--- src/rtl/input_panel_n_if.sv ---
// Front-panel bundle: raw push-buttons in, committed/edited selections and strobes out.
interface input_panel_n_if #(
  parameter int N_CH  = 6,
  parameter int N_DIG = 3
);
  logic                 Left, Right, Up, Down, Enter;
  logic [4*N_DIG-1:0]   Value, ValueCache;
  logic [N_CH-1:0]      Motor, MotorCache;
  logic [2:0]           Cursor;
  logic                 Commit, Reject;

  modport master (output Left, Right, Up, Down, Enter,
                  input  Value, ValueCache, Motor, MotorCache, Cursor, Commit, Reject);
  modport slave  (input  Left, Right, Up, Down, Enter,
                  output Value, ValueCache, Motor, MotorCache, Cursor, Commit, Reject);
endinterface

--- src/rtl/input_panel_n.sv ---
// Front-panel entry: debounced buttons edit a one-hot motor cache and a BCD set-point
// cache; Enter commits both when the set-point is within range, otherwise rejects.
module input_panel_n #(
  parameter int N_CH       = 6,
  parameter int N_DIG      = 3,
  parameter int DB_CYCLES  = 4,
  parameter int REP_DELAY  = 0,
  parameter int REP_PERIOD = 8,
  parameter int VMAX       = 999
) (
  input  logic           sysclk,
  input  logic           rst,
  input_panel_n_if.slave pnl
);
  localparam int NB = 5;
  localparam int B_LEFT = 0, B_RIGHT = 1, B_UP = 2, B_DOWN = 3, B_ENTER = 4;
  localparam int CW = (DB_CYCLES > 1) ? $clog2(DB_CYCLES) : 1;

  logic [NB-1:0] raw, s1_q, s2_q, db_q, dbp_q, ev;
  logic [CW-1:0] dbc_q [NB];
  logic [1:0]    rep;

  assign raw = {pnl.Enter, pnl.Down, pnl.Up, pnl.Right, pnl.Left};

  // Synchronise, then accept a new level only after DB_CYCLES consecutive samples of it.
  always_ff @(posedge sysclk or negedge rst) begin
    if (!rst) begin
      s1_q  <= '0;
      s2_q  <= '0;
      db_q  <= '0;
      dbp_q <= '0;
      for (int b = 0; b < NB; b++) dbc_q[b] <= '0;
    end else begin
      s1_q  <= raw;
      s2_q  <= s1_q;
      dbp_q <= db_q;
      for (int b = 0; b < NB; b++) begin
        if (s2_q[b] == db_q[b]) begin
          dbc_q[b] <= '0;
        end else if (dbc_q[b] == CW'(DB_CYCLES - 1)) begin
          db_q[b]  <= s2_q[b];
          dbc_q[b] <= '0;
        end else begin
          dbc_q[b] <= dbc_q[b] + CW'(1);
        end
      end
    end
  end

  generate
    if (REP_DELAY > 0) begin : g_rep
      localparam int RMAX = (REP_DELAY > REP_PERIOD) ? REP_DELAY : REP_PERIOD;
      localparam int RW   = $clog2(RMAX + 1);
      logic [1:0][RW-1:0] rc_q;
      logic [1:0]         ron_q;

      // Repeat tick: first at REP_DELAY cycles past the press, then every REP_PERIOD.
      always_comb begin
        rep = '0;
        for (int j = 0; j < 2; j++)
          rep[j] = db_q[B_UP+j] & (ron_q[j] ? (rc_q[j] == RW'(REP_PERIOD))
                                            : (rc_q[j] == RW'(REP_DELAY)));
      end

      // Hold counters per Up/Down; cleared while released so the press cycle sees 0.
      always_ff @(posedge sysclk or negedge rst) begin
        if (!rst) begin
          rc_q  <= '0;
          ron_q <= '0;
        end else begin
          for (int j = 0; j < 2; j++) begin
            if (!db_q[B_UP+j]) begin
              rc_q[j]  <= '0;
              ron_q[j] <= 1'b0;
            end else if (rep[j]) begin
              rc_q[j]  <= RW'(1);
              ron_q[j] <= 1'b1;
            end else begin
              rc_q[j]  <= rc_q[j] + RW'(1);
            end
          end
        end
      end
    end else begin : g_norep
      assign rep = '0;
    end
  endgenerate

  assign ev = (db_q & ~dbp_q) | {1'b0, rep[1], rep[0], 2'b00};

  logic [N_DIG-1:0][3:0] vc_q, vc_d, val_q, val_d;
  logic [N_CH-1:0]       mc_q, mc_d, mot_q, mot_d;
  logic [2:0]            cur_q, cur_d;
  logic                  com_q, com_d, rej_q, rej_d;
  logic [15:0]           dec;

  // Decimal value of the edit cache for the range check.
  always_comb begin
    dec = '0;
    for (int k = N_DIG - 1; k >= 0; k--)
      dec = 16'(dec * 16'd10) + {12'd0, vc_q[k]};
  end

  // Act on the single highest-priority event; everything else is dropped.
  always_comb begin
    vc_d  = vc_q;
    mc_d  = mc_q;
    cur_d = cur_q;
    val_d = val_q;
    mot_d = mot_q;
    com_d = 1'b0;
    rej_d = 1'b0;
    if (ev[B_ENTER]) begin
      if (dec <= 16'(VMAX)) begin
        val_d = vc_q;
        mot_d = mc_q;
        com_d = 1'b1;
      end else begin
        rej_d = 1'b1;
      end
    end else if (ev[B_LEFT]) begin
      cur_d = (cur_q == 3'd0) ? 3'(N_DIG) : cur_q - 3'd1;
    end else if (ev[B_RIGHT]) begin
      cur_d = (cur_q == 3'(N_DIG)) ? 3'd0 : cur_q + 3'd1;
    end else if (ev[B_UP]) begin
      if (cur_q == 3'd0) mc_d = {mc_q[N_CH-2:0], mc_q[N_CH-1]};
      for (int k = 0; k < N_DIG; k++)
        if (cur_q == 3'(k + 1)) vc_d[k] = (vc_q[k] == 4'd9) ? 4'd0 : vc_q[k] + 4'd1;
    end else if (ev[B_DOWN]) begin
      if (cur_q == 3'd0) mc_d = {mc_q[0], mc_q[N_CH-1:1]};
      for (int k = 0; k < N_DIG; k++)
        if (cur_q == 3'(k + 1)) vc_d[k] = (vc_q[k] == 4'd0) ? 4'd9 : vc_q[k] - 4'd1;
    end
  end

  // Cache, cursor, committed outputs and strobes.
  always_ff @(posedge sysclk or negedge rst) begin
    if (!rst) begin
      vc_q  <= '0;
      mc_q  <= N_CH'(1);
      cur_q <= '0;
      val_q <= '0;
      mot_q <= '0;
      com_q <= 1'b0;
      rej_q <= 1'b0;
    end else begin
      vc_q  <= vc_d;
      mc_q  <= mc_d;
      cur_q <= cur_d;
      val_q <= val_d;
      mot_q <= mot_d;
      com_q <= com_d;
      rej_q <= rej_d;
    end
  end

  assign pnl.Value      = val_q;
  assign pnl.Motor      = mot_q;
  assign pnl.ValueCache = vc_q;
  assign pnl.MotorCache = mc_q;
  assign pnl.Cursor     = cur_q;
  assign pnl.Commit     = com_q;
  assign pnl.Reject     = rej_q;
endmodule

--- src/flat_wrapper.sv ---
// flat-port wrapper written by rule: the top's interface ports become plain ports
module input_panel_n_flat 
#(
  parameter int N_CH       = 6,
  parameter int N_DIG      = 3,
  parameter int DB_CYCLES  = 4,
  parameter int REP_DELAY  = 0,
  parameter int REP_PERIOD = 8,
  parameter int VMAX       = 999
)
  (sysclk, rst, pnl_Left, pnl_Right, pnl_Up, pnl_Down, pnl_Enter, pnl_Value, pnl_ValueCache, pnl_Motor, pnl_MotorCache, pnl_Cursor, pnl_Commit, pnl_Reject);
  input_panel_n_if #(.N_CH(N_CH), .N_DIG(N_DIG)) pnl_i ();
  input  logic sysclk;
  input  logic rst;
  input wire logic [$bits(pnl_i.Left)-1:0] pnl_Left;
  input wire logic [$bits(pnl_i.Right)-1:0] pnl_Right;
  input wire logic [$bits(pnl_i.Up)-1:0] pnl_Up;
  input wire logic [$bits(pnl_i.Down)-1:0] pnl_Down;
  input wire logic [$bits(pnl_i.Enter)-1:0] pnl_Enter;
  output wire logic [$bits(pnl_i.Value)-1:0] pnl_Value;
  output wire logic [$bits(pnl_i.ValueCache)-1:0] pnl_ValueCache;
  output wire logic [$bits(pnl_i.Motor)-1:0] pnl_Motor;
  output wire logic [$bits(pnl_i.MotorCache)-1:0] pnl_MotorCache;
  output wire logic [$bits(pnl_i.Cursor)-1:0] pnl_Cursor;
  output wire logic [$bits(pnl_i.Commit)-1:0] pnl_Commit;
  output wire logic [$bits(pnl_i.Reject)-1:0] pnl_Reject;
  assign pnl_i.Left = pnl_Left;
  assign pnl_i.Right = pnl_Right;
  assign pnl_i.Up = pnl_Up;
  assign pnl_i.Down = pnl_Down;
  assign pnl_i.Enter = pnl_Enter;
  assign pnl_Value = pnl_i.Value;
  assign pnl_ValueCache = pnl_i.ValueCache;
  assign pnl_Motor = pnl_i.Motor;
  assign pnl_MotorCache = pnl_i.MotorCache;
  assign pnl_Cursor = pnl_i.Cursor;
  assign pnl_Commit = pnl_i.Commit;
  assign pnl_Reject = pnl_i.Reject;
  input_panel_n #(.N_CH(N_CH), .N_DIG(N_DIG), .DB_CYCLES(DB_CYCLES), .REP_DELAY(REP_DELAY), .REP_PERIOD(REP_PERIOD), .VMAX(VMAX)) u_core (.sysclk(sysclk), .rst(rst), .pnl(pnl_i));
endmodule
--- config.mk ---
export PLATFORM = asap7
export DESIGN_NAME = input_panel_n_flat
export DESIGN_NICKNAME = d
export VERILOG_FILES = /design/src/rtl/input_panel_n_if.sv /design/src/rtl/input_panel_n.sv /design/src/flat_wrapper.sv
export SDC_FILE = /design/constraint.sdc
export NUM_CORES = 1
export LEC_CHECK = 0
export ABC_AREA = 1
export BUFFER_PORTS_ARGS = -buffer_cell BUFx2_ASAP7_75t_R
export CORE_MARGIN = 0.5
export CORE_UTILIZATION = 30
export CORNER = TC
export DETAILED_ROUTE_END_ITERATION = 10
export PLACE_DENSITY_LB_ADDON = 0.05
export SLEW_MARGIN = 20
export SYNTH_ARGS = -nofsm -noshare
export SYNTH_HDL_FRONTEND = slang
export SYNTH_SLANG_ARGS = --single-unit
--- constraint.sdc ---
# times in ps, capacitances in fF
create_clock -name sysclk -period 590 [get_ports sysclk]
set_input_delay 88.5 -clock sysclk [delete_from_list [all_inputs] [get_ports sysclk]]
set_output_delay 88.5 -clock sysclk [all_outputs]
set_load 2 [all_outputs]
--- asap7_excerpts/config.mk ---
# Some lines of asap7/config.mk
# The design's config.mk overrides what is set with ?=.
export DONT_USE_CELLS          = *x1p*_ASAP7* *xp*_ASAP7*
export DONT_USE_CELLS          += SDF* ICG*
export IO_PLACER_H             ?= M4
export IO_PLACER_V             ?= M5
export PLACE_DENSITY ?= 0.60
export MIN_ROUTING_LAYER       ?= M2
export MIN_CLK_ROUTING_LAYER   ?= M4
export MAX_ROUTING_LAYER       ?= M7
--- asap7_excerpts/tech.lef ---
# Some lines of asap7/lef/asap7_tech_1x_201209.lef
LAYER M2
  TYPE ROUTING ;
  DIRECTION HORIZONTAL ;
  WIDTH 0.018 ;
  PITCH 0.045 0.036 ;
END M2
LAYER M3
  TYPE ROUTING ;
  DIRECTION VERTICAL ;
  PITCH 0.036 ;
  WIDTH 0.018 ;
END M3
LAYER M4
  TYPE ROUTING ;
  DIRECTION HORIZONTAL ;
  PITCH 0.048 ;
  WIDTH 0.024 ;
END M4
LAYER M5
  TYPE ROUTING ;
  DIRECTION VERTICAL ;
  PITCH 0.048 ;
  WIDTH 0.024 ;
END M5
LAYER M6
  TYPE ROUTING ;
  DIRECTION HORIZONTAL ;
  PITCH 0.064 ;
  WIDTH 0.032 ;
END M6
LAYER M7
  TYPE ROUTING ;
  DIRECTION VERTICAL ;
  PITCH 0.064 ;
  WIDTH 0.032 ;
  TYPE ROUTING ;
  DIRECTION VERTICAL ;
END M7
# Some lines of asap7/lef/asap7sc7p5t_28_R_1x_220121a.lef
SITE asap7sc7p5t
  CLASS CORE ;
  SIZE 0.054 BY 0.270 ;
END asap7sc7p5t
--- asap7_excerpts/setRC.tcl ---
# Some lines of asap7/setRC.tcl
# kohm/um and fF/um, for estimates until the routed wires are extracted.
set_layer_rc -layer M2 -resistance 4.62311E-02 -capacitance 1.84542E-01
set_layer_rc -layer M3 -resistance 3.63251E-02 -capacitance 1.53955E-01
set_layer_rc -layer M4 -resistance 2.03083E-02 -capacitance 1.89434E-01
set_layer_rc -layer M5 -resistance 1.93005E-02 -capacitance 1.71593E-01
set_layer_rc -layer M6 -resistance 1.18619E-02 -capacitance 1.76146E-01
set_layer_rc -layer M7 -resistance 1.25311E-02 -capacitance 1.47030E-01
set_wire_rc -signal -resistance 3.23151E-02 -capacitance 1.73323E-01
set_wire_rc -clock -resistance 5.13971E-02 -capacitance 1.44549E-01
--- asap7_excerpts/cells.lib ---
/* Parts of the Liberty data used for synthesis and timing (excerpt, values as in the source). It
   holds, for a selection of cell families, the type with the most total area after synthesis of run
   1. It also covers part of the worst setup path after layout of run 1. Some of that path's arcs
   have their delay table, with only the index points near the path's slews and loads. Where several
   tables fit an arc's edges, the slowest sets its delay; tables that set no delay on this path are
   left out. Further tables are examples, with their first few index points only. All files have the
   units and conditions of the first. Everything else is left out. */
/* asap7/lib/NLDM/asap7sc7p5t_AO_RVT_TT_nldm_211120.lib.gz */
library (asap7sc7p5t_AO_RVT_TT_nldm_211120) {
  delay_model : table_lookup;
  capacitive_load_unit (1,ff);
  leakage_power_unit : "1pW";
  time_unit : "1ps";
  voltage_unit : "1V";
  nom_temperature : 25;
  nom_voltage : 0.7;
  operating_conditions (PVT_0P7V_25C) {
    process : 1;
    temperature : 25;
    voltage : 0.7;
  }
  lu_table_template (delay_template_7x7_x1) {
    variable_1 : input_net_transition;
    variable_2 : total_output_net_capacitance;
  }
  cell (AO21x1_ASAP7_75t_R) {
    area : 0.08748;
    pin (Y) {
      direction : output;
      function : "(A1 * A2) + (B)";
      timing () {
        related_pin : "B";
        timing_sense : positive_unate;
        timing_type : combinational;
        when : "(!A1 * A2)";
        cell_fall (delay_template_7x7_x1) {
          index_1 ("5, 10");
          index_2 ("0.72, 1.44, 2.88");
          values ( \
            "20.81, 23.8612, 29.1279", \
            "22.0584, 25.1099, 30.3734" \
          );
        }
      }
    }
    pin (A1) {
      direction : input;
      capacitance : 0.556025;
    }
    pin (A2) {
      direction : input;
      capacitance : 0.57002;
    }
    pin (B) {
      direction : input;
      capacitance : 0.570737;
    }
  }
}
/* asap7/lib/NLDM/asap7sc7p5t_INVBUF_RVT_TT_nldm_220122.lib.gz */
library (asap7sc7p5t_INVBUF_RVT_TT_nldm_211120) {
  lu_table_template (delay_template_7x7_x1) {
    variable_1 : input_net_transition;
    variable_2 : total_output_net_capacitance;
  }
  cell (INVx1_ASAP7_75t_R) {
    area : 0.04374;
    pin (Y) {
      direction : output;
      function : "!A";
      timing () {
        related_pin : "A";
        timing_sense : negative_unate;
        timing_type : combinational;
        cell_fall (delay_template_7x7_x1) {
          index_1 ("40, 80");
          index_2 ("1.44, 2.88, 5.76");
          values ( \
            "17.8226, 24.5832, 35.049", \
            "23.7179, 33.1966, 47.1425" \
          );
        }
      }
    }
    pin (A) {
      direction : input;
      capacitance : 0.619928;
    }
  }
}
/* asap7/lib/NLDM/asap7sc7p5t_OA_RVT_TT_nldm_211120.lib.gz */
library (asap7sc7p5t_OA_RVT_TT_nldm_211120) {
  cell (OAI21x1_ASAP7_75t_R) {
    area : 0.11664;
    leakage_power () {
      value : 140.085;
    }
    pin (Y) {
      direction : output;
      function : "(!A1 * !A2) + (!B)";
    }
    pin (A1) {
      direction : input;
      capacitance : 1.1124;
    }
    pin (A2) {
      direction : input;
      capacitance : 0.952497;
    }
    pin (B) {
      direction : input;
      capacitance : 1.25069;
    }
  }
}
/* asap7/lib/NLDM/asap7sc7p5t_SEQ_RVT_TT_nldm_220123.lib */
library (asap7sc7p5t_SEQ_RVT_TT_nldm_220123) {
  power_lut_template (passive_power_template_7x1) {
    variable_1 : input_transition_time;
  }
  cell (DFFASRHQNx1_ASAP7_75t_R) {
    area : 0.37908;
    leakage_power () {
      value : 288.555;
    }
    pin (QN) {
      direction : output;
      function : "IQN";
    }
    pin (CLK) {
      direction : input;
      capacitance : 0.462899;
      internal_power () {
        when : "(!D * !RESETN * !SETN * !QN)";
        rise_power (passive_power_template_7x1) {
          index_1 ("5, 10");
          values ( \
            "0.267014, 0.264108" \
          );
        }
      }
    }
    pin (D) {
      direction : input;
      capacitance : 0.561679;
    }
    pin (RESETN) {
      direction : input;
      capacitance : 0.73979;
    }
    pin (SETN) {
      direction : input;
      capacitance : 1.07945;
    }
    ff (IQN,IQNN) {
      clear : "!SETN";
      clocked_on : "CLK";
      next_state : "!D";
      preset : "!RESETN";
    }
  }
}
/* asap7/lib/NLDM/asap7sc7p5t_SIMPLE_RVT_TT_nldm_211120.lib.gz */
library (asap7sc7p5t_SIMPLE_RVT_TT_nldm_211120) {
  lu_table_template (delay_template_7x7_x1) {
    variable_1 : input_net_transition;
    variable_2 : total_output_net_capacitance;
  }
  cell (FAx1_ASAP7_75t_R) {
    area : 0.20412;
    pin (CON) {
      direction : output;
      function : "(!A * !B) + (!A * !CI) + (!B * !CI)";
    }
    pin (SN) {
      direction : output;
      function : "(A * B * !CI) + (A * !B * CI) + (!A * B * CI) + (!A * !B * !CI)";
      timing () {
        related_pin : "A";
        timing_sense : positive_unate;
        timing_type : combinational;
        when : "(!B * CI)";
        cell_rise (delay_template_7x7_x1) {
          index_1 ("20, 40");
          index_2 ("2.88, 5.76");
          values ( \
            "77.3553, 128.314", \
            "81.7911, 133.072" \
          );
        }
      }
    }
    pin (A) {
      direction : input;
      capacitance : 1.82696;
    }
    pin (B) {
      direction : input;
      capacitance : 1.99671;
    }
    pin (CI) {
      direction : input;
      capacitance : 1.49446;
    }
  }
  cell (NAND2x2_ASAP7_75t_R) {
    area : 0.1458;
    pin (Y) {
      direction : output;
      function : "(!A) + (!B)";
      timing () {
        related_pin : "B";
        timing_sense : negative_unate;
        timing_type : combinational;
        cell_rise (delay_template_7x7_x1) {
          index_1 ("5, 10, 20, 40");
          index_2 ("1.44, 2.88");
          values ( \
            "8.55846, 11.6375", \
            "10.295, 13.3457", \
            "13.4508, 16.9193", \
            "17.9853, 22.6464" \
          );
        }
      }
    }
    pin (A) {
      direction : input;
      capacitance : 1.92205;
    }
    pin (B) {
      direction : input;
      capacitance : 2.03952;
    }
  }
  cell (NOR2x2_ASAP7_75t_R) {
    area : 0.1458;
    pin (Y) {
      direction : output;
      function : "(!A * !B)";
      timing () {
        related_pin : "B";
        timing_sense : negative_unate;
        timing_type : combinational;
        cell_rise (delay_template_7x7_x1) {
          index_1 ("40, 80, 160");
          index_2 ("1.44, 2.88");
          values ( \
            "15.8227, 20.4957", \
            "20.1114, 26.5314", \
            "25.5267, 34.1195" \
          );
        }
      }
    }
    pin (A) {
      direction : input;
      capacitance : 1.93079;
    }
    pin (B) {
      direction : input;
      capacitance : 2.05083;
    }
  }
  cell (XOR2x2_ASAP7_75t_R) {
    area : 0.16038;
    leakage_power () {
      value : 239.295;
    }
    pin (Y) {
      direction : output;
      function : "(A * !B) + (!A * B)";
      timing () {
        related_pin : "B";
        timing_sense : negative_unate;
        timing_type : combinational;
        when : "A";
        cell_rise (delay_template_7x7_x1) {
          index_1 ("20, 40");
          index_2 ("1.44, 2.88");
          values ( \
            "37.7394, 41.5295", \
            "43.6157, 47.4716" \
          );
        }
      }
    }
    pin (A) {
      direction : input;
      capacitance : 0.920837;
    }
    pin (B) {
      direction : input;
      capacitance : 0.972031;
    }
  }
}
# Cells and area after synthesis of run 1, for the excerpt's cell types
# cell_type count area_um2
set synth_cell_usage {}
lappend synth_cell_usage {DFFASRHQNx1 71 26.915}
lappend synth_cell_usage {OAI21x1 42 4.899}
lappend synth_cell_usage {XOR2x2 24 3.849}
lappend synth_cell_usage {INVx1 81 3.543}
lappend synth_cell_usage {AO21x1 30 2.624}
lappend synth_cell_usage {NAND2x2 12 1.750}
lappend synth_cell_usage {NOR2x2 7 1.021}
lappend synth_cell_usage {FAx1 4 0.816}
lappend synth_cell_usage {{types not in the excerpt (31)} 235 26.375}
lappend synth_cell_usage {total 506 71.792}

# Cell delays on the worst setup path of the routed design of run 1
# Loads are pin plus wire capacitance. Wire resistance can move a delay away from a plain table lookup.
dict set report layout_launch {
  path_kind {register to register}
  launch_clk_at_ps 62.6
}
# cell_type pins edges input_wire_delay_ps in_slew_ps output_load_fF cell_delay_ps t_out_ps
set layout_path_arcs {}
lappend layout_path_arcs {DFFASRHQNx1 {CLK to QN} {rise to fall} 0.0 22.3 3.50 75.7 138.3}
lappend layout_path_arcs {NOR2x2 {B to Y} {fall to rise} 0.3 43.1 1.89 17.6 156.2}
lappend layout_path_arcs {FAx1 {A to SN} {rise to rise} 0.1 21.2 4.29 101.5 257.8}
lappend layout_path_arcs {NOR2x1 {B to Y} {rise to fall} 0.7 132.5 2.11 37.0 295.5}
lappend layout_path_arcs {AND2x4 {A to Y} {fall to fall} 0.2 41.9 2.37 31.3 326.9}
lappend layout_path_arcs {INVx3 {A to Y} {fall to rise} 0.2 9.8 2.02 8.1 335.2}
lappend layout_path_arcs {FAx1 {B to SN} {rise to rise} 0.1 9.0 1.30 45.4 380.7}
lappend layout_path_arcs {INVx1 {A to Y} {rise to fall} 0.1 49.8 2.10 22.5 403.3}
lappend layout_path_arcs {XOR2x2 {B to Y} {fall to rise} 0.2 26.2 1.04 38.5 442.0}
lappend layout_path_arcs {NAND2x1 {B to Y} {rise to fall} 0.1 11.0 0.73 8.4 450.5}
lappend layout_path_arcs {AO21x1 {B to Y} {fall to fall} 0.1 8.9 1.23 23.9 474.4}
lappend layout_path_arcs {AOI21x1 {B to Y} {fall to rise} 0.1 13.5 1.67 16.7 491.2}
lappend layout_path_arcs {AND2x2 {A to Y} {rise to rise} 0.2 22.1 1.95 24.8 516.2}
lappend layout_path_arcs {NAND2x2 {A to Y} {rise to fall} 0.1 14.5 2.17 10.7 527.0}
lappend layout_path_arcs {NAND2x2 {B to Y} {fall to rise} 0.1 13.6 2.76 14.3 541.4}
lappend layout_path_arcs {BUFx6f {A to Y} {rise to rise} 0.2 20.5 12.37 24.5 566.2}
lappend layout_path_arcs {OAI21x1 {A2 to Y} {rise to fall} 5.1 29.1 1.91 16.5 587.8}
lappend layout_path_arcs {NAND2x2 {A to Y} {fall to rise} 0.1 28.6 0.74 16.3 604.2}
dict set report layout_path_end {
  t_arrival_ps 604.3
  t_required_ps 637.5
  slack_ps 33.2
}

==> metrics.yaml, run 1 <==
logic_synthesis:
  synth_warnings: 1
  synth_comb_area_leader: "simple AND/OR/NAND/NOR gates"
  synth-simple-area-share: 0.267
  synth_compound_area_frac: 0.191
  ys_ff_latch: 71
  ys_types: 39
  synthAdderAreaFrac: 0.0132
  synth_xor_area_frac: 0.0723
  synthFlopType: "DFFASRHQNx1"
  syn_inst: 506
  syn_avg_cell_area_um2: 0.142
  syn_area_um2: 71.8
  yosysSeqAreaShare: 0.375
  async_flop_share: 1.00
timing:
  hold_violations: 0
  worst_pin_slew_ps: 187
  slew_headroom: 0.415
  rsz0062_at_grt: "false"
  period_share: 0.944
  report.final.slew_viol_count: 0
  fmax_mhz: 1800
  clock_skew_ps: 4.99
  setup_violations: 0
  min_period_ps: 557
worst_setup_path:
  path_delay_family: "simple AND/OR/NAND/NOR gates"
  worst_path_most_repeated_cell: "NAND2x2"
  worstPathArrival_ps: 604
  max_stage_delay_ps: 101
  crit_path_start_kind: "register"
  slowest_stage: "FAx1"
  required_ps: 638
  crit_type: "register to register"
  path_buf_inv: 3
  cp_max_fo: 10
  end_kind: "register"
  crit_path_cell_trace: "NOR2x2 -> FAx1 -> NOR2x1 -> AND2x4 -> INVx3 -> FAx1 -> INVx1 -> XOR2x2 -> NAND2x1 -> AO21x1 -> AOI21x1 -> AND2x2 -> NAND2x2 -> NAND2x2 -> BUFx6f -> OAI21x1 -> NAND2x2"
clock_network:
  clk_latency_ps: 65
  cts_buffers: 9
  cts_tree: "done"
  clock-sinks: 71
  cts_buffer_depth: 2
  cts_hold_buf: 0
  h-tree-depth: 3
  cts_root_buf: "BUFx4"
  cts.reportedPaths.clkPinSlew_ps: 23
cells_and_area:
  fillers: 1187
  n_antenna_cell: 0
  drive_gt1_frac: 0.303
  nets: 654
  fin_cells: 761
  area_growth_syn_to_layout_pct: 17.4
route:
  detail_route.vias_per_cell: 6.03
  ant_nets: 0
  firstDrtPassIters: 3
  vias: 4592
  drt_iter0_drc: 120
  drt-total-wl_mm: 1.33
  drc_errors: 0
  wire_per_inst_um: 1.75
grt:
  grt_pass1_wl_mm: 2.22
  grt_max_degree: 45
  grt_usage: 0.0646
  grt_overflow: 0
  grt_pass1_vias: 4497
min_path:
  hp-class: "primary input to register"
outcome:
  status: "finished, final reports clean"
floorplanning:
  rows: 57
  start_util: 0.303
  io_pins: 48
  die_h_um: 16.5
  die_area_um2: 271
  die_w_um: 16.5
  core_um2: 237
placed_design:
  port_buffers: 47
  placed_cells: 741
  dpl.hpwl_mm: 1.04
  place_congestion: 0.543
flow_run:
  drv_cap: 0
-- worst paths after layout --
path | depth (start not counted) | to | start | slack (ps)
setup / recovery | 17 | u_core.pnl.Value[9] | u_core.pnl.ValueCache[8] | 33
hold reg to reg | 1 | u_core.s2_q[2] | u_core.s1_q[2] | 44
setup reg to reg | 17 | u_core.pnl.Value[9] | u_core.pnl.ValueCache[8] | 33
min in group asynchronous | 1 | u_core.dbc_q[4] | rst | 39
max in group asynchronous | 2 | u_core.pnl.ValueCache[11] | rst | 428
hold / removal | 1 | u_core.s1_q[3] | pnl_Down | 23
-- Yosys cell counts, types with 2 or more instances --
cell type     n  area [um2]
AO21x1       30        2.62
AOI211x1      8        1.40
INVx1        81        3.54
NAND2x2      12        1.75
OA22x2        3       0.437
NAND2x1      39        3.41
AOI21x1      25        2.92
XNOR2x2       4       0.642
INVx2         4       0.233
AND2x2       19        1.66
BUFx6f        3       0.437
BUFx2        11       0.802
OR3x1         4       0.350
BUFx4f        2       0.233
NOR2x2        7        1.02
AND3x1       19        1.66
AND4x1        2       0.204
NAND3x2       9        2.62
OA21x2        8       0.816
FAx1          4       0.816
DFFASRHQNx1  71        26.9
NAND3x1      16        2.57
NOR2x1       35        3.06
OAI21x1      42        4.90
OR2x2         6       0.525
OA211x2       3       0.350
XOR2x2       24        3.85
OR4x1         2       0.204
XOR2x1        3       0.525
-- final cells by class --
| type | instances | area (um2) | area share |
|---|---|---|---|
| Clock buffer | 13 | 1.55 | 0.0183 |
| Clock inverter | 2 | 0.160 | 0.00190 |
| Inverter | 87 | 4.01 | 0.0476 |
| Multi-Input combinational cell | 329 | 39.2 | 0.466 |
| Sequential cell | 71 | 26.9 | 0.319 |
| Tap cell | 114 | 3.32 | 0.0395 |
| Tie cell | 71 | 3.11 | 0.0369 |
| Timing Repair Buffer | 74 | 5.96 | 0.0708 |
-- logic make-up after synthesis --
group	Yosys count
AOI/OAI and AO/OA	121
xor gates and xnor gates	32
other	1
adders and majority gates	5
DFF	71
and+or+nand+nor	171
buffers and inverters	105
-- per-stage QoR --
step	TNS, ps	hold WS [ps]	area (um2)	setup slack (ps)	util
after detailed placement	0	47.3	82.1	21.1	0.346
after global placement	0	47.0	82.1	21.7	0.346
after CTS	0	20.6	83.8	21.2	0.354
after global routing	0	18.0	84.3	1.03	0.356
after floorplan	-212	46.6	75.2	-22.6	-
final	0	23.4	84.3	33.2	0.356
-- worst reg2reg max path: stages (launching register included) --
cell and delay (ps):
DFFASRHQNx1 76, NOR2x2 18, FAx1 102, NOR2x1 38
AND2x4 31, INVx3 8, FAx1 46, INVx1 23
XOR2x2 39, NAND2x1 8, AO21x1 24, AOI21x1 17
AND2x2 25, NAND2x2 11, NAND2x2 14, BUFx6f 25
OAI21x1 22, NAND2x2 16
-- metal layers --
layer  wire length [um]  track usage  share of wire  vias to the layer above
M7                    0            0              0                        -
M6                    0            0              0                        0
M2                  564        0.152           0.42                     2626
M5                   32       0.0175          0.024                        0
M4                   40       0.0138          0.030                       50
M3                  690        0.132           0.52                      125
M1                    -            -              -                     1791
-- sequential cells by signal (all words and copies together), names as in the netlist --
signal	flops
u_core.dbc_q	10
u_core.pnl.Motor	6
u_core.s2_q	5
u_core.pnl.Reject	1
u_core.dbp_q	5
u_core.pnl.Commit	1
u_core.pnl.MotorCache	6
u_core.pnl.ValueCache	12
u_core.pnl.Cursor	3
u_core.pnl.Value	12
u_core.s1_q	5
u_core.db_q	5
-- what timing repair did --
action / CTS / global route
setup endpoints to repair: 0 / 16
resized for setup: 0 / 2
hold endpoints to repair: 0 / 0
setup buffers: 0 / 5
-- placed cells by master (no fill, tap or decap), drive strengths merged --
cell / instances
INV: 89
BUF: 87
DFFASRHQN: 71
TIEHI: 71
NAND2: 51
OAI21: 42
NOR2: 42
AO21: 30
XOR2: 27
AOI21: 25
NAND3: 25
AND3: 19
AND2: 19
OA21: 8
AOI211: 8
OR2: 6
XNOR2: 5
OR3: 4
FA: 4
OA211: 3
OA22: 3
AND4: 2
OR4: 2
MAJ: 1
NOR3: 1
AO22: 1
OAI22: 1
Power of run 1 is not shown: default switching activity piles up to over one toggle a cycle in this logic, so the estimate is an artifact.
==> inputs of run 2 (changes only) <==
- MAX_ROUTING_LAYER: unset -> M5
==> metrics.yaml, run 2 (synthesis gave the netlist of run 1 again) <==
cells_and_area:
  n_antenna_cell: 0  # unchanged
  final_cell_area_um2: 83.9  # -0.40%
  layout_common_cells: "78 x INVx1, 71 x DFFASRHQNx1, 71 x TIEHIx1, 47 x BUFx2, 42 x OAI21x1"
  area_growth_syn_to_layout_pct: 16.9
  fin_cells: 759  # -0.26%
  layout_commonest_cell: "INVx1"
  nets: 651  # -0.46%
  final_util: 0.354  # -0.00142
  drive_gt1_frac: 0.301  # -0.00216
floorplanning:
  die_h_um: 16.5  # unchanged
  io_pins: 48  # unchanged
  start_util: 0.303  # unchanged
  die_area_um2: 271  # unchanged
  die_w_um: 16.5  # unchanged
  rows: 57  # unchanged
  core_um2: 237  # unchanged
grt:
  m2_usage: 0.148  # -0.00359
  gr-usage-m4: 0.0168  # +0.00295
  grt_max_degree: 45  # unchanged
  grtUsagem3: 0.135  # +0.00293
  grt_pass1_wl_mm: 2.24  # +1.0%
  grt_usage: 0.0848  # +0.0202
  busiest_layer: "M2"
  grt_overflow: 0  # unchanged
  grt_pass1_vias: 4536  # +0.87%
timing:
  setup_violations: 0  # unchanged
  worst_pin_slew_ps: 185  # -2.49 ps
  report.final.slew_viol_count: 0  # unchanged
  min_period_ps: 560  # +3.38 ps
  slew_headroom: 0.422  # +0.00777
  tns_ps: 0  # unchanged
  rsz0062_at_grt: "false"
  period_share: 0.949  # +0.00572
  fmax_mhz: 1790  # -0.60%
  clock_skew_ps: 5.10  # +0.111 ps
  hold_violations: 0  # unchanged
placed_design:
  dpl.hpwl_mm: 1.05  # +0.98%
  place_congestion: 0.587  # +8.0%
  placed_cells: 741  # unchanged
  placed_area_um2: 82.1  # unchanged
  port_buffers: 47  # unchanged
clock_network:
  cts_buffer_depth: 2  # unchanged
  cts_buffers: 9  # unchanged
  cts.reportedPaths.clkPinSlew_ps: 25  # +2 ps
  clk_latency_ps: 65  # about the same
  h-tree-depth: 3  # unchanged
  cts_tree: "done"
  clock-sinks: 71  # unchanged
  cts_root_buf: "BUFx4"
worst_setup_path:
  startpoint: "u_core.pnl.ValueCache[8]"
  worst_path_most_repeated_cell: "NAND2x2"
  r2r-start: "u_core.pnl.ValueCache[8]"
  path_delay_family: "buffers and inverters"
  rr_worst_depth: 19  # +2
  crit_type: "register to register"
  r2r_slack_ps: 30  # -3 ps
  required_ps: 638  # about the same
  worstPathArrival_ps: 608  # +3 ps
  r2r-end: "u_core.pnl.Motor[1]"
  cp_max_fo: 10  # unchanged
  crit_path_cell_trace: "BUFx6f -> XNOR2x1 -> FAx1 -> BUFx3 -> XOR2x2 -> AND2x4 -> INVx3 -> FAx1 -> INVx1 -> XOR2x2 -> NAND2x1 -> AO21x1 -> AOI21x1 -> AND2x2 -> NAND2x2 -> NAND2x2 -> BUFx6f -> OAI21x1 -> NAND2x2"
  end_kind: "register"
  max_stage_delay_ps: 76  # -26 ps
  slowest_stage: "DFFASRHQNx1"
  crit_path_start_kind: "register"
  path_buf_inv: 5  # +2
min_path:
  min_path_cells: 1  # unchanged
  hp-start: "pnl_Down"
  hold_end: "u_core.s1_q[3]"
  hp-class: "primary input to register"
route:
  vias: 4531  # -1.3%
  dr_wl_m4_um: 53  # +33%
  drc_errors: 0  # unchanged
  ant_nets: 0  # unchanged
  drt_iter0_drc: 81  # -33%
  m2_length_um: 556  # -1.4%
  wl_m3_um: 689  # -0.14%
  firstDrtPassIters: 2  # -1
  detail_route.vias_per_cell: 5.97  # -1.1%
  wire_per_inst_um: 1.76  # +0.64%
  drt-total-wl_mm: 1.33  # +0.38%
flow_run:
  drv_cap: 0  # unchanged
outcome:
  status: "finished, final reports clean"
[run 2: cell count changes in the layout (fill, tap and decap cells not counted), sizes merged]
cell,previous run,this run
INV,89,93
BUF,87,81
[run 2: final cells by class]
cell class	count	area, um2
fillers	1175	153
multi-input cells	329	39.2
flip-flops and latches	71	26.9
repair buffers	71	5.70
inverters	87	4.01
well taps	114	3.32
tie cells	71	3.11
clock buffers	10	1.09
clock inverters	6	0.539
[run 2: repair_timing]
| item | CTS | global route |
|---|---|---|
| gates resized for setup | 0 | 2 |
| hold buffers | 0 | 0 |
| setup endpoints to repair | 0 | 18 |
| setup buffers | 0 | 2 |
[run 2: how the worst max path moves through the flow]
stage	slack, ps	to	depth (start not counted)
floorplan	-23	u_core.pnl.Motor[0]	20
global placement	21	u_core.pnl.Value[10]	19
detailed placement	22	u_core.pnl.Motor[1]	19
CTS	20	u_core.pnl.Value[11]	20
global route	0.9	u_core.pnl.Value[8]	19
finish	30	u_core.pnl.Motor[1]	19
[run 2: per-stage QoR]
stage / hold slack, ps / worst slack [ps]
floorplan: 46.6 / -22.6
global placement: 47.0 / 21.5
detailed placement: 47.3 / 21.6
CTS: 18.4 / 20.5
global route: 14.8 / 0.913
finish: 22.0 / 29.9
[run 2: per-layer routing]
| layer | up-vias | part of all wire |
|---|---|---|
| M1 | 1785 | - |
| M2 | 2571 | 0.42 |
| M3 | 132 | 0.52 |
| M4 | 43 | 0.040 |
| M5 | 0 | 0.026 |
| M6 | 0 | 0 |
| M7 | - | 0 |
Power of run 2 is left out for the same reason.
==> inputs of run 3 (changes only) <==
- CORE_UTILIZATION: 30 -> 55
==> metrics.yaml, run 3 (synthesis gave the netlist of run 1 again) <==
clock_network:
  cts_buffers: 9  # unchanged
  cts_buffer_depth: 2  # unchanged
  clk_latency_ps: 64  # about the same
  clock-sinks: 71  # unchanged
  cts_tree: "done"
  cts_root_buf: "BUFx4"
  cts_hold_buf: 0  # unchanged
  h-tree-depth: 3  # unchanged
  cts.reportedPaths.clkPinSlew_ps: 23  # about the same
min_path:
  hp-class: "primary input to register"
  hp-start: "pnl_Enter"
route:
  drt_iter0_drc: 91  # +12%
  detail_route.vias_per_cell: 6.27  # +5.0%
  firstDrtPassIters: 4  # +2
  m2_length_um: 442  # -21%
  ant_nets: 0  # unchanged
  maxUsedRoutingLayer: "M5"
  drt-total-wl_mm: 1.20  # -10%
  vias: 4538  # +0.15%
  wl_m3_um: 643  # -6.7%
  drc_errors: 0  # unchanged
  dr_wl_m4_um: 80  # +51%
  wire_per_inst_um: 1.65  # -5.9%
worst_setup_path:
  crit_type: "register to register"
  r2r-start: "u_core.pnl.ValueCache[8]"
  required_ps: 637  # about the same
  worstPathArrival_ps: 613  # +5 ps
  end_kind: "register"
  startpoint: "u_core.pnl.ValueCache[8]"
  crit_path_start_kind: "register"
  cp_max_fo: 19  # +9
grt:
  grt_pass1_vias: 4373  # -3.6%
  grt_pass1_wl_mm: 2.01  # -10%
  grt_overflow: 0  # unchanged
  grt_usage: 0.135  # +0.0497
  grt_max_degree: 49  # +8.9%
floorplanning:
  die_h_um: 12.4  # -25%
  io_pins: 48  # unchanged
  die_area_um2: 154  # -43%
  core_um2: 129  # -46%
  rows: 42  # -26%
  die_w_um: 12.4  # -25%
  start_util: 0.558  # +0.255
timing:
  period_share: 0.959  # +0.00977
  setup_violations: 0  # unchanged
  clock_skew_ps: 5.33  # +0.226 ps
  hold-worst-slack_ps: 23.8  # +1.80 ps
  min_period_ps: 566  # +5.77 ps
  worst_pin_slew_ps: 223  # +38.3 ps
  hold_violations: 0  # unchanged
  worst_slack_ps: 24.1  # -5.77 ps
  slew_headroom: 0.303  # -0.120
  report.final.slew_viol_count: 0  # unchanged
  fmax_mhz: 1770  # -1.0%
placed_design:
  port_buffers: 47  # unchanged
  placed_cells: 703  # -5.1%
  placed_area_um2: 80.5  # -1.8%
  place_congestion: 0.581  # -0.99%
  dpl.hpwl_um: 937  # -11%
  place_ws_ps: -17.1  # -38.7 ps
outcome:
  status: "finished, final reports clean"
cells_and_area:
  final_cell_area_um2: 83.0  # -1.1%
  drive_gt1_frac: 0.295  # -0.00546
  nets: 647  # -0.61%
  fin_cells: 724  # -4.6%
  n_antenna_cell: 0  # unchanged
  fillers: 707  # -40%
  area_growth_syn_to_layout_pct: 15.6
  layout_common_cells: "78 x INVx1, 71 x DFFASRHQNx1, 71 x TIEHIx1, 47 x BUFx2, 42 x OAI21x1"
  layout_commonest_cell: "INVx1"
flow_run:
  drv_cap: 0  # unchanged
==> run 3: changes by cell type in the layout (fill, tap and decap cells not counted), sizes merged <==
cell	delta
INV	-3
BUF	-2
==> run 3: what timing repair did <==
item,CTS,global route
resized for setup,0,3
endpoints found under the setup margin,19,19
pin swaps,2,5
cloned,0,0
setup buffers,2,4
==> run 3: cell type report <==
cell class | count | area [um2] | area share
Clock buffer | 12 | 1.50 | 0.0181
Tap cell | 84 | 2.45 | 0.0295
Tie cell | 71 | 3.11 | 0.0374
Multi-Input combinational cell | 329 | 39.2 | 0.473
Clock inverter | 3 | 0.292 | 0.00351
Sequential cell | 71 | 26.9 | 0.324
Timing Repair Buffer | 67 | 5.50 | 0.0662
Inverter | 87 | 4.01 | 0.0483
==> run 3: metal layers <==
layer / global-route usage / vias up
M1: - / 1776
M2: 0.240 / 2528
M3: 0.217 / 193
M4: 0.0219 / 41
M5: 0.0265 / 0
M6: - / 0
M7: - / -
==> run 3: critical path, stage by stage (launching register included) <==
cell and delay [ps]:
DFFASRHQNx1 74, BUFx4f 36, XNOR2x1 30, FAx1 43, BUFx3 28, XOR2x2 36
AND2x4 22, INVx3 8, FAx1 45, INVx1 23, XOR2x2 39, NAND2x1 8
AO21x1 23, AOI21x1 16, AND2x2 25, NAND2x2 11, NAND2x2 11, BUFx10 29
OAI21x1 17, NAND2x2 16
==> run 3: path summary, 6_finish.rpt <==
kind                       slack [ps]                       end  depth (start not counted)
setup / recovery                   24       u_core.pnl.Motor[1]                         19
hold / removal                     24            u_core.s1_q[4]                          1
setup reg to reg                   24       u_core.pnl.Motor[1]                         19
hold reg to reg                    46            u_core.s2_q[4]                          1
max in group asynchronous         371  u_core.pnl.MotorCache[0]                          2
min in group asynchronous          54  u_core.pnl.ValueCache[1]                          1
==> run 3: per-stage QoR <==
| step | utilization | setup TNS [ps] |
|---|---|---|
| 6_report | 0.645 | 0 |
| 5_1_grt | 0.645 | -2.73 |
| 4_1_cts | 0.642 | 0 |
| 3_5_place_dp | 0.626 | -254 |
| 3_3_place_gp | 0.626 | -21.1 |
| 2_1_floorplan | - | -212 |
Power of run 3 is left out for the same reason.
